File: config.mk
export PLATFORM = asap7
export DESIGN_NAME = multicycle_stage_seq
export DESIGN_NICKNAME = d
export VERILOG_FILES = /design/src/rtl/musa_ctrl_pkg.sv /design/src/rtl/mem_wait_timer.sv /design/src/rtl/multicycle_stage_seq.sv
export SDC_FILE = /design/constraint.sdc
export NUM_CORES = 1
export LEC_CHECK = 0
export ABC_AREA = 1
export BUFFER_PORTS_ARGS = -buffer_cell BUFx3_ASAP7_75t_R
export CAP_MARGIN = 20
export CORE_MARGIN = 1.5
export CORE_UTILIZATION = 52
export CORNER = TC
export DETAILED_ROUTE_END_ITERATION = 7
export PLACE_DENSITY = 0.79
export SYNTH_ARGS = -nofsm -noshare
export SYNTH_HDL_FRONTEND = slang
export SYNTH_SLANG_ARGS = --single-unit
File: constraint.sdc
# times in ps, capacitances in fF
create_clock -name clk -period 270 [get_ports clk]
set_input_delay 54 -clock clk [delete_from_list [all_inputs] [get_ports clk]]
set_output_delay 54 -clock clk [all_outputs]
set_load 1 [all_outputs]
File: src/rtl/musa_ctrl_pkg.sv
// Shared control definitions for the MUSA multicycle sequencer.
// State encodings, default MEM timeout and the HALTED code.
package musa_ctrl_pkg;

   localparam int MEM_TIMEOUT_DEF = 15;

   localparam logic [2:0] HALTED_ENC = 3'd7;

   typedef enum logic [2:0] {
      ST_FETCH  = 3'd0,
      ST_DECODE = 3'd1,
      ST_EXEC   = 3'd2,
      ST_MEM    = 3'd3,
      ST_WB     = 3'd4,
      ST_HALTED = HALTED_ENC
   } stage_e;

endpackage

File: src/rtl/mem_wait_timer.sv
// MEM wait counter: clear, count while enabled, flag the last
// allowed wait cycle through expire.
module mem_wait_timer #(
   parameter int MEM_TIMEOUT = 15
) (
   input  logic clk,
   input  logic reset,
   input  logic clr,
   input  logic en,
   output logic expire
);

   localparam int CW = $clog2(MEM_TIMEOUT + 1);
   localparam logic [CW-1:0] LAST = CW'(MEM_TIMEOUT - 1);

   logic [CW-1:0] cnt_q;

   // Wait-cycle counter, cleared whenever the sequencer is outside MEM.
   always_ff @(posedge clk or negedge reset) begin
      if (!reset)
         cnt_q <= '0;
      else if (clr)
         cnt_q <= '0;
      else if (en && !expire)
         cnt_q <= cnt_q + 1'b1;
   end

   assign expire = (cnt_q == LAST);

endmodule

File: src/rtl/multicycle_stage_seq.sv
// Multicycle stage sequencer with MEM handshake, timeout, hold, halt.
// Define STAGE_SEQ_MEM_SKIP_EN to let non-memory ops bypass MEM.
module multicycle_stage_seq
   import musa_ctrl_pkg::*;
#(
   parameter int MEM_TIMEOUT = MEM_TIMEOUT_DEF,
   parameter int STAGE_W     = 3
) (
   input  logic               clk,
   input  logic               reset,
   input  logic               hold,
   input  logic               is_mem,
   input  logic               writes_reg,
   input  logic               is_stack,
   input  logic               is_halt,
   input  logic               mem_ready,
   input  logic               resume,
   output logic [STAGE_W-1:0] stage,
   output logic               pc_write,
   output logic               reg_write_en,
   output logic               push_pop_en,
   output logic               mem_strobe,
   output logic               halted,
   output logic               mem_timeout
);

   stage_e state_q, state_d;
   logic   tmo_q, tmo_d;
   logic   expire;
   logic   in_mem;
   logic   t_clr, t_en;

   assign in_mem = (state_q == ST_MEM);
   assign t_clr  = !in_mem;
   assign t_en   = in_mem && is_mem && !mem_ready && !hold;

   mem_wait_timer #(
      .MEM_TIMEOUT(MEM_TIMEOUT)
   ) u_timer (
      .clk   (clk),
      .reset (reset),
      .clr   (t_clr),
      .en    (t_en),
      .expire(expire)
   );

   // State and timeout-pulse registers.
   always_ff @(posedge clk or negedge reset) begin
      if (!reset) begin
         state_q <= ST_FETCH;
         tmo_q   <= 1'b0;
      end else begin
         state_q <= state_d;
         tmo_q   <= tmo_d;
      end
   end

   // Next-state logic; hold freezes everything and suppresses aborts.
   always_comb begin
      state_d = state_q;
      tmo_d   = 1'b0;
      unique case (state_q)
         ST_FETCH:  state_d = ST_DECODE;
         ST_DECODE: state_d = ST_EXEC;
`ifdef STAGE_SEQ_MEM_SKIP_EN
         ST_EXEC:   state_d = is_mem ? ST_MEM : ST_WB;
`else
         ST_EXEC:   state_d = ST_MEM;
`endif
         ST_MEM: begin
            if (!is_mem || mem_ready) begin
               state_d = ST_WB;
            end else if (expire) begin
               state_d = ST_FETCH;
               tmo_d   = 1'b1;
            end
         end
         ST_WB:     state_d = is_halt ? ST_HALTED : ST_FETCH;
         ST_HALTED: state_d = resume ? ST_FETCH : ST_HALTED;
         default:   state_d = ST_FETCH;
      endcase
      if (hold) begin
         state_d = state_q;
         tmo_d   = 1'b0;
      end
   end

   // Strobes decoded from the registered state, gated by hold.
   always_comb begin
      push_pop_en  = (state_q == ST_EXEC) && is_stack && !hold;
`ifdef STAGE_SEQ_MEM_SKIP_EN
      mem_strobe   = in_mem && !hold;
`else
      mem_strobe   = in_mem && is_mem && !hold;
`endif
      pc_write     = (state_q == ST_WB) && !is_halt && !hold;
      reg_write_en = (state_q == ST_WB) && writes_reg && !hold;
      halted       = (state_q == ST_HALTED);
   end

   assign stage       = STAGE_W'(state_q);
   assign mem_timeout = tmo_q;

endmodule

==> results of run 1 <==
report_power, final:
part           internal, uW  leakage (uW)  switching (uW)  total [uW]
Combinational          59.3       0.00867            68.6         128
Clock                  11.3      0.000205            11.5        22.9
Sequential             38.3       0.00121            13.7        52.0
cell usage after synthesis, types with 2 or more instances:
| master | count |
|---|---|
| OAI21x1 | 8 |
| AOI21x1 | 2 |
| XOR2x2 | 3 |
| NAND2x1 | 14 |
| NOR2x1 | 5 |
| INVx1 | 10 |
| INVx3 | 2 |
| OAI22x1 | 2 |
| AND3x1 | 2 |
| NOR2x2 | 3 |
| DFFASRHQNx1 | 8 |
| INVx2 | 4 |
| AND2x2 | 3 |
sequential cells by signal, indices dropped and copies added (netlist names):
register and count:
mem_timeout 1, stage 3, u_timer.cnt_q 4
layer usage:
metal  track usage (%)  vias up  part of all wire [%]
M4               2.676       22                   9.6
M1                   -      284                     -
M3               8.896       41                    47
M5               2.393        0                   7.9
M6                   0        0                     0
M2               9.039      359                    35
M7                   0        -                     0
metrics by stage:
stage | instance area (um^2) | setup slack, ps | power, uW
6_report | 12.83 | 10.10 | 202.8
5_1_grt | 12.83 | 2.131 | 210.8
4_1_cts | 12.83 | 11.08 | 203.4
3_5_place_dp | 12.12 | 41.03 | 162.8
3_3_place_gp | 12.12 | 42.84 | 162.2
2_1_floorplan | 9.900 | 53.87 | 143.3
area by class of cell:
| cell class | count | area share [%] |
|---|---|---|
| repair buffers | 22 | 15.45 |
| flip-flops and latches | 8 | 23.64 |
| clock buffers | 3 | 1.705 |
| multi-input cells | 49 | 43.30 |
| tie cells | 8 | 2.727 |
| well taps | 30 | 6.818 |
| inverters | 16 | 6.364 |
timing repair:
item	CTS	global route
setup buffers	5	0
setup endpoints to repair	2	0
gates resized for setup	0	0
critical path, delay by kind of cell, from the launching register on:
kind | cells | cell delay (ps)
DFF | 1 | 76
and+or+nand+nor | 3 | 72
buffers and inverters | 1 | 20
cells by family after synthesis:
family / synth area share, %
flops: 31.61
xor+xnor: 6.687
simple gates: 34.95
compound gates: 16.26
other cells: 0.4559
buf+inv: 10.03
worst paths after layout:
path / start / end / depth (start not counted)
setup reg to reg: u_timer.cnt_q[0] / u_timer.cnt_q[2] / 6
hold reg to reg: u_timer.cnt_q[1] / u_timer.cnt_q[1] / 1
max in group asynchronous: reset / stage[2] / 1
hold / removal: reset / mem_timeout / 1
min in group clk: hold / stage[2] / 3
setup / recovery: stage[1] / mem_strobe / 4
==> summary.txt, run 1 <==
Clocking
  • Hold_buf cts: 0
  • CTS max path bufs: 2
  • CTS tree: built
  • Clock transition at path regs: approximately 16 ps
  • Clk sinks: 8
  • Max H-tree Level: 1
  • Root Driver: BUFx2
  • Total CTS buffers: 3
  • Clock latency on the worst-skew pair: ~38 ps

STA
  • Tcrit/Tclk final: 96.26%
  • Fin. max-slew vios: 0
  • Max transition margin: 78.49%
  • Post-layout min period: between 200 and 300 ps
  • Final Hold Viols: 0
  • Skew final: about 2.7 ps
  • # setup viols final: 0
  • Fin Setup TNS: 0 ps
  • RSZ-0062 raised after global routing: no
  • Actual slew at the worst max-slew pin: between 60 and 70 ps
  • Smallest hold slack: about 6.9 ps
  • Fmax: 3.848 GHz

Synthesis
  • Top cell type's share of synthesized area: around a third
  • Post-Syn Area: around 9.6 um^2
  • Async set or reset register ratio after synthesis: 100.0%
  • Count of different cell masters after synthesis: 22
  • Top post-synthesis cells by area: DFFASRHQNx1, NAND2x1, OAI21x1
  • Seq/Total Area, Yosys: a little under a third
  • Synthesis warning total: 1
  • Post-synthesis instance total: 75
  • Yosys top cell by area: DFFASRHQNx1
  • Most used DFF post-synth: DFFASRHQNx1
  • Mean Syn Cell Area: roughly 0.13 um^2
  • Flops & latches, synth: 8

Cells and area
  • Commonest non-fill, non-tap cell in the layout: BUFx3
  • FILL cells: around 100
  • Final Util: 74.26%
  • Nets@finish: 117
  • Most frequent cells in the layout: BUFx3, NAND2x1, INVx1
  • Ant. Diodes: 0
  • Synthesis-to-finish area growth: 33.73%
  • Share of layout cells above drive strength 1: around two fifths
  • FF+latch area: 3.033 um^2
  • Non-filler cells, final: between 100 and 150
  • Footprint of the multi-input gates: 5.555 um^2

Worst setup path
  • Startpoint types: flop
  • Req. time, crit path: 216 ps
  • Worst R2R Setup Slack: 46 ps
  • WP data arrival: 206 ps
  • Crit-path cells: NOR2x2, NAND3x2, NOR2x2, BUFx3
  • CP max stage delay: 76 ps
  • CP Capture Type: output pin
  • Crit-path slowest cell: DFFASRHQNx1
  • Critical Path Most Common Cell: NOR2x2
  • Crit Path Max Fanout: 4
  • WS Path Type: reg -> out

Global route
  • First-pass GRT wire length: 302 um
  • Total track usage: under 10%
  • Vias in the first global route: 745
  • Global route total overflow: 0
  • Largest net degree at the start of global routing: 9

Routing
  • DR iter-0 viols: 8
  • Routed WL per cell: between 1 and 1.5 um
  • Wirelength, routed: between 150 and 200 um
  • Drt first pass iters: 2
  • Via density: between 5 and 6
  • Wl on M2: between 60 and 70 um
  • DR vias: slightly above 700
  • M3 wire length: about 83 um
  • Final ANT Viol Nets: 0
  • M4 wire length: 17 um
  • # DRC: 0

Die
  • Die H: 7.295 um
  • Core area: 17.28 um^2
  • # rows: 15
  • Total die area: ~53 um^2
  • Initial Util: a little under three fifths
  • Die width: 7.295 um
  • Number of primary I/O pins: 18

Placement
  • Detail Placement HPWL: 149.1 um
  • Post-Place Cells: 128
  • # port buffers: 17
  • Final GP Congestion: 0.4915

Pwr
  • Pwr/cell area: approximately 16,000 nW/um^2
  • VDD IR max: ~3400 uV
  • Lkg Pwr: 0.01008 uW

Flow run
  • Max cap viols: 0

Outcome
  • Status: complete, no violations

Hold path
  • HP Class: in -> async
(Power assumes the default switching activity.)
==> run 2: changes to the inputs <==
--- a/config.mk
+++ b/config.mk
@@ -5,14 +5,14 @@
 export SDC_FILE = /design/constraint.sdc
 export NUM_CORES = 1
 export LEC_CHECK = 0
-export ABC_AREA = 1
 export BUFFER_PORTS_ARGS = -buffer_cell BUFx3_ASAP7_75t_R
 export CAP_MARGIN = 20
-export CORE_MARGIN = 1.5
-export CORE_UTILIZATION = 52
+export CORE_AREA = 1.5 1.5 5.6 5.8
 export CORNER = TC
 export DETAILED_ROUTE_END_ITERATION = 7
-export PLACE_DENSITY = 0.79
+export DIE_AREA = 0 0 7.1 7.3
+export PLACE_DENSITY = 0.77
+export SKIP_LAST_GASP = 1
 export SYNTH_ARGS = -nofsm -noshare
 export SYNTH_HDL_FRONTEND = slang
 export SYNTH_SLANG_ARGS = --single-unit
==> summary.txt, run 2 <==
Worst setup path
  • FF-to-FF End: stage[1]
  • Startpoint types: flop
  • Worst R2R Setup Slack: 26 ps
  • Cells on worst reg2reg path: 6
  • WS Path Type: reg -> out
  • CP Capture Type: output pin
  • WP data arrival: roughly 210 ps
  • Req. time, crit path: between 200 and 250 ps
  • Worst R2R Start: stage[2]
  • Crit Path Max Fanout: 8

Clocking
  • Total CTS buffers: 3
  • Hold_buf cts: 0
  • Clock transition at path regs: ~16 ps
  • Max H-tree Level: 1
  • Clock latency on the worst-skew pair: roughly 38 ps
  • CTS tree: built
  • Clk sinks: 8
  • CTS max path bufs: 2
  • Root Driver: BUFx2

Pwr
  • Switch share: about two fifths
  • Clk pwr share: about 15%
  • VDD IR max: between 3000 and 4000 uV
  • Seq pwr share: about a quarter
  • P_int: 96.84 uW
  • Switching power: 60.79 uW
  • Lkg Pwr: 0.008725 uW
  • Comb power frac: 59.8%
  • Pwr/cell area: approximately 14,000 nW/um^2

STA
  • # setup viols final: 0
  • Fin Setup TNS: 0 ps
  • Skew final: roughly 2 ps
  • Tcrit/Tclk final: a little over nine tenths
  • Post-layout min period: ~260 ps
  • Final Hold Viols: 0
  • Fmax: around 3.8 GHz
  • Actual slew at the worst max-slew pin: between 60 and 70 ps
  • RSZ-0062 raised after global routing: no
  • Slack of the critical path: around 6.5 ps
  • Max transition margin: 81.12%
  • Fin. max-slew vios: 0

Synthesis
  • Yosys top cell by area: DFFASRHQNx1
  • Seq/Total Area, Yosys: 37.21%
  • Count of different cell masters after synthesis: 26
  • Async set or reset register ratio after synthesis: 100.0%
  • Top post-synthesis cells by area: DFFASRHQNx1, AND2x2, INVx1
  • Top cell type's share of synthesized area: between 30 and 40%
  • Synth top cells by count: INVx1, DFFASRHQNx1, AND2x2, OR3x1, AND3x1
  • Synthesis warning total: 1
  • Count leader, synth: INVx1
  • Most used DFF post-synth: DFFASRHQNx1
  • Post-synthesis instance total: 62
  • Post-Syn Area: roughly 8.2 um^2
  • Flops & latches, synth: 8
  • Mean Syn Cell Area: around 0.13 um^2

Cells and area
  • Design area: 11.53 um^2
  • Most frequent cells in the layout: BUFx3, INVx1, DFFASRHQNx1, TIEHIx1, OR3x1
  • Ant. Diodes: 0
  • Non-filler cells, final: between 100 and 150
  • Synthesis-to-finish area growth: 41.51%
  • Commonest non-fill, non-tap cell in the layout: BUFx3
  • Nets@finish: between 100 and 150
  • Top reg by flops: u_timer.cnt_q
  • Max reg flops: 4
  • Share of layout cells above drive strength 1: 43.16%

Placement
  • Detail Placement HPWL: 138.8 um
  • Final GP Congestion: 0.5180
  • Post-Place Cells: 114
  • Area post-placement: between 10 and 15 um^2
  • Pre-CTS setup slack: ~31 ps
  • # port buffers: 17

Routing
  • Wirelength, routed: approximately 190 um
  • DR iter-0 viols: 26
  • Routed WL per cell: 1.552 um
  • Final ANT Viol Nets: 0
  • # DRC: 0
  • DR vias: about 750
  • Via density: ~6
  • Drt first pass iters: 2

Die
  • Total die area: roughly 52 um^2
  • Initial Util: 49.69%
  • Number of primary I/O pins: 18
  • Core area: between 15 and 20 um^2
  • Die width: approximately 7 um
  • Die H: between 7 and 8 um
  • # rows: 15

Global route
  • Largest net degree at the start of global routing: 10
  • Vias in the first global route: approximately 680
  • Total track usage: roughly 4.7%
  • First-pass GRT wire length: just over 300 um
  • Global route total overflow: 0

Outcome
  • Status: complete, no violations

Hold path
  • HP Class: in -> async

Flow run
  • Max cap viols: 0
## run 2: cell count changes after synthesis, moves of 4 or more
cell | before | now
OR3x1 | 0 | 5
OAI21x1 | 8 | 1
NAND2x1 | 14 | 1
INVx2 | 4 | 0
## run 2: repair_timing
| item | 4_1_cts | 5_1_grt |
|---|---|---|
| pin swaps | 0 | 0 |
| cloned | 0 | 0 |
| gates resized for setup | 0 | 1 |
| setup buffers | 8 | 0 |
| setup endpoints to repair | 1 | 1 |
## run 2: worst max path at each step
stage / from / endpoint / slack, ps / cells after the start
detailed placement: stage[1] / mem_strobe / 31 / 4
global route: stage[0] / mem_strobe / 1 / 4
global placement: stage[1] / mem_strobe / 35 / 4
floorplan: hold / u_timer.cnt_q[3] / 56 / 5
CTS: stage[0] / mem_strobe / 2 / 4
finish: stage[0] / mem_strobe / 6 / 4
## run 2: worst max-delay path: stages (launching register included)
cell and delay, ps:
DFFASRHQNx1 73, NOR2x1 25, AND2x4 29, AND3x1 26, BUFx3 18
## run 2: area by class of cell
type / count / area [um^2]
fill: 98 / 4.870
multi-input combinational: 39 / 4.272
sequential: 8 / 3.033
timing repair buffer: 26 / 2.274
tap: 30 / 0.8748
inverter: 11 / 0.5103
tie: 8 / 0.3499
clock buffer: 3 / 0.2187
## run 2: layer usage
metal,wire (um),GRT usage [%],vias up,share of wire (%)
M7,0,0,-,0
M6,0,0,0,0
M5,17,3.308,0,8.8
M4,18,1.217,15,9.3
M3,88,8.512,53,45
M2,70,10.33,401,36
M1,-,-,279,-
## run 2: through the flow
step	total power, uW	utilization (%)	hold WS, ps
finish	157.6	70.31	7.794
global route	163.0	70.31	6.480
CTS	153.7	69.96	8.227
detailed placement	109.8	64.36	50.50
global placement	109.3	64.36	50.28
floorplan	93.58	-	32.84
## run 2: power groups by stage
stage | sequential [uW] | clock (uW) | combinational [uW]
2_1_floorplan | 39.8 | 0 | 53.8
3_3_place_gp | 46.5 | 0 | 62.8
5_1_grt | 40.2 | 24.8 | 98.0
3_5_place_dp | 47.1 | 0 | 62.6
4_1_cts | 39.6 | 23.3 | 90.7
6_report | 39.9 | 23.5 | 94.2
## run 2: kinds of logic after synthesis
group,after synthesis,share of synthesized area [%]
buffers and inverters,14,10.55
XOR/XNOR,2,3.936
flip-flops,8,37.21
AO/OA/AOI/OAI,9,14.67
other,1,0.5367
AND/OR/NAND/NOR,28,33.09
==> run 3: changes to the inputs <==
--- a/config.mk
+++ b/config.mk
@@ -5,7 +5,7 @@
 export SDC_FILE = /design/constraint.sdc
 export NUM_CORES = 1
 export LEC_CHECK = 0
-export BUFFER_PORTS_ARGS = -buffer_cell BUFx3_ASAP7_75t_R
+export BUFFER_PORTS_ARGS = -buffer_cell BUFx4_ASAP7_75t_R
 export CAP_MARGIN = 20
 export CORE_AREA = 1.5 1.5 5.6 5.8
 export CORNER = TC
==> summary.txt, run 3 (synthesis results as in run 2) <==
Routing
  • Wirelength, routed: approximately 180 um
  • Via density: approximately 6.0
  • Wl on M2: ~60 um
  • M4 wire length: 24 um
  • Routed WL per cell: approximately 1.5 um
  • M3 wire length: about 90 um
  • Drt first pass iters: 2
  • # DRC: 0
  • Final ANT Viol Nets: 0
  • DR vias: about 720
  • DR iter-0 viols: 15

STA
  • Fin Setup TNS: 0 ps
  • Skew final: between 2 and 2.5 ps
  • RSZ-0062 raised after global routing: no
  • Post-layout min period: 264.0 ps
  • # setup viols final: 0
  • Final Hold Viols: 0
  • Fin. max-slew vios: 0
  • Fmax: approximately 3.8 GHz
  • Actual slew at the worst max-slew pin: around 58 ps
  • Max transition margin: 81.72%
  • Tcrit/Tclk final: between 90 and 100%

Pwr
  • Switch share: between 30% and 40%
  • P_int: a little under 90 uW
  • VDD IR max: 3703 uV
  • Power Total: ~150 uW
  • Lkg Pwr: ~0.0086 uW
  • Clk pwr share: around 16%
  • Pwr/cell area: around 13,000 nW/um^2
  • Comb power frac: about 56%
  • Switching power: ~56 uW
  • Seq pwr share: 28.0%

Worst setup path
  • Crit-path cells: NOR2x1, AND2x2, AND3x1, BUFx4
  • CP Capture Type: output pin
  • Startpoint types: flop
  • Cell family with most CP delay: simple AND/OR/NAND/NOR gates
  • Req. time, crit path: 216 ps
  • Buf/Inv on CP: 1
  • WS Path Type: reg -> out
  • CP max stage delay: slightly above 70 ps
  • Crit Path Max Fanout: 4
  • Crit-path slowest cell: DFFASRHQNx1
  • WP data arrival: approximately 210 ps

Global route
  • Global route total overflow: 0
  • Vias in the first global route: ~650
  • Largest net degree at the start of global routing: 10
  • First-pass GRT wire length: between 200 and 300 um
  • Total track usage: between 4 and 5%

Cells and area
  • Commonest non-fill, non-tap cell in the layout: BUFx4
  • Non-filler cells, final: roughly 120
  • FF+latch area: 3.033 um^2
  • FILL cells: around 110
  • Ant. Diodes: 0
  • Share of layout cells above drive strength 1: between 40% and 50%
  • Nets@finish: ~100
  • Synthesis-to-finish area growth: 39.54%
  • Top reg by flops: u_timer.cnt_q
  • Design area: between 10 and 15 um^2
  • Footprint of the multi-input gates: 4.214 um^2
  • Max reg flops: 4
  • Most frequent cells in the layout: BUFx4, INVx1, DFFASRHQNx1, TIEHIx1

Clocking
  • CTS max path bufs: 2
  • Hold_buf cts: 0
  • CTS tree: built
  • Root Driver: BUFx2
  • Clk sinks: 8
  • Clock latency on the worst-skew pair: about 38 ps
  • Clock transition at path regs: roughly 15 ps
  • Max H-tree Level: 1
  • Total CTS buffers: 3

Placement
  • Area post-placement: 10.89 um^2
  • # port buffers: 17
  • Final GP Congestion: 0.4778
  • Detail Placement HPWL: 144.1 um
  • Post-Place Cells: 115

Hold path
  • HP Class: in -> async

Outcome
  • Status: complete, no violations

Die
  • Die H: 7.300 um
  • Initial Util: between 40% and 50%
  • Die width: slightly above 7 um
  • Core area: about 16 um^2
  • # rows: 15
  • Number of primary I/O pins: 18
  • Total die area: ~52 um^2

Flow run
  • Max cap viols: 0
-- run 3: area by class of cell --
type                       count  area share [%]
sequential                     8           26.67
multi-input combinational     39           37.05
timing repair buffer          22           19.10
clock buffer                   3           1.923
tap                           30           7.692
inverter                      11           4.487
tie                            8           3.077
-- run 3: metrics by stage --
| stage | hold WS, ps | util, % | setup WS, ps |
|---|---|---|---|
| final | 13.57 | 69.33 | 5.965 |
| after CTS | 13.23 | 68.80 | 3.242 |
| after global placement | 55.77 | 66.40 | 29.96 |
| after detailed placement | 55.81 | 66.40 | 28.23 |
| after global routing | 11.61 | 69.33 | 0.1136 |
| after floorplan | 32.84 | - | 55.81 |
-- run 3: final timing paths --
kind	start	endpoint	slack (ps)	cells past startpoint
max reg2reg	stage[2]	stage[1]	38	5
min in group clk	hold	stage[2]	49	2
max in group asynchronous	reset	stage[2]	241	1
min reg2reg	u_timer.cnt_q[2]	u_timer.cnt_q[2]	78	2
max	stage[1]	mem_strobe	6	4
min	reset	u_timer.cnt_q[0]	14	1
-- run 3: timing repair --
| item | in CTS | in global routing |
|---|---|---|
| resized for setup | 0 | 0 |
| pin swaps | 0 | 1 |
| endpoints found under the hold margin | 0 | 0 |
| setup endpoints to repair | 4 | 1 |
| setup buffers | 2 | 1 |
-- run 3: worst reg2reg max path: cells and delay by family (launching register included) --
kind / cells / stage delay [ps]
AO/OA/AOI/OAI: 2 / 71
buffers and inverters: 1 / 34
flip-flops: 1 / 77
AND/OR/NAND/NOR: 2 / 45
-- run 3: power by group through the flow --
stage               Clock (uW)  Sequential (uW)  Combinational, uW
floorplan                    0             39.8               53.8
detailed placement           0             46.5               68.3
global route              24.1             41.0               85.6
finish                    22.6             40.7               82.2
CTS                       23.0             41.5               78.3
global placement             0             46.5               68.4
-- run 3: routing by layer --
| metal | vias up | GRT usage (%) | part of all wire, % |
|---|---|---|---|
| M7 | - | 0 | 0 |
| M6 | 0 | 0 | 0 |
| M5 | 0 | 2.205 | 5.4 |
| M4 | 13 | 2.352 | 13 |
| M3 | 65 | 8.764 | 48 |
| M2 | 372 | 8.640 | 33 |
| M1 | 271 | - | - |
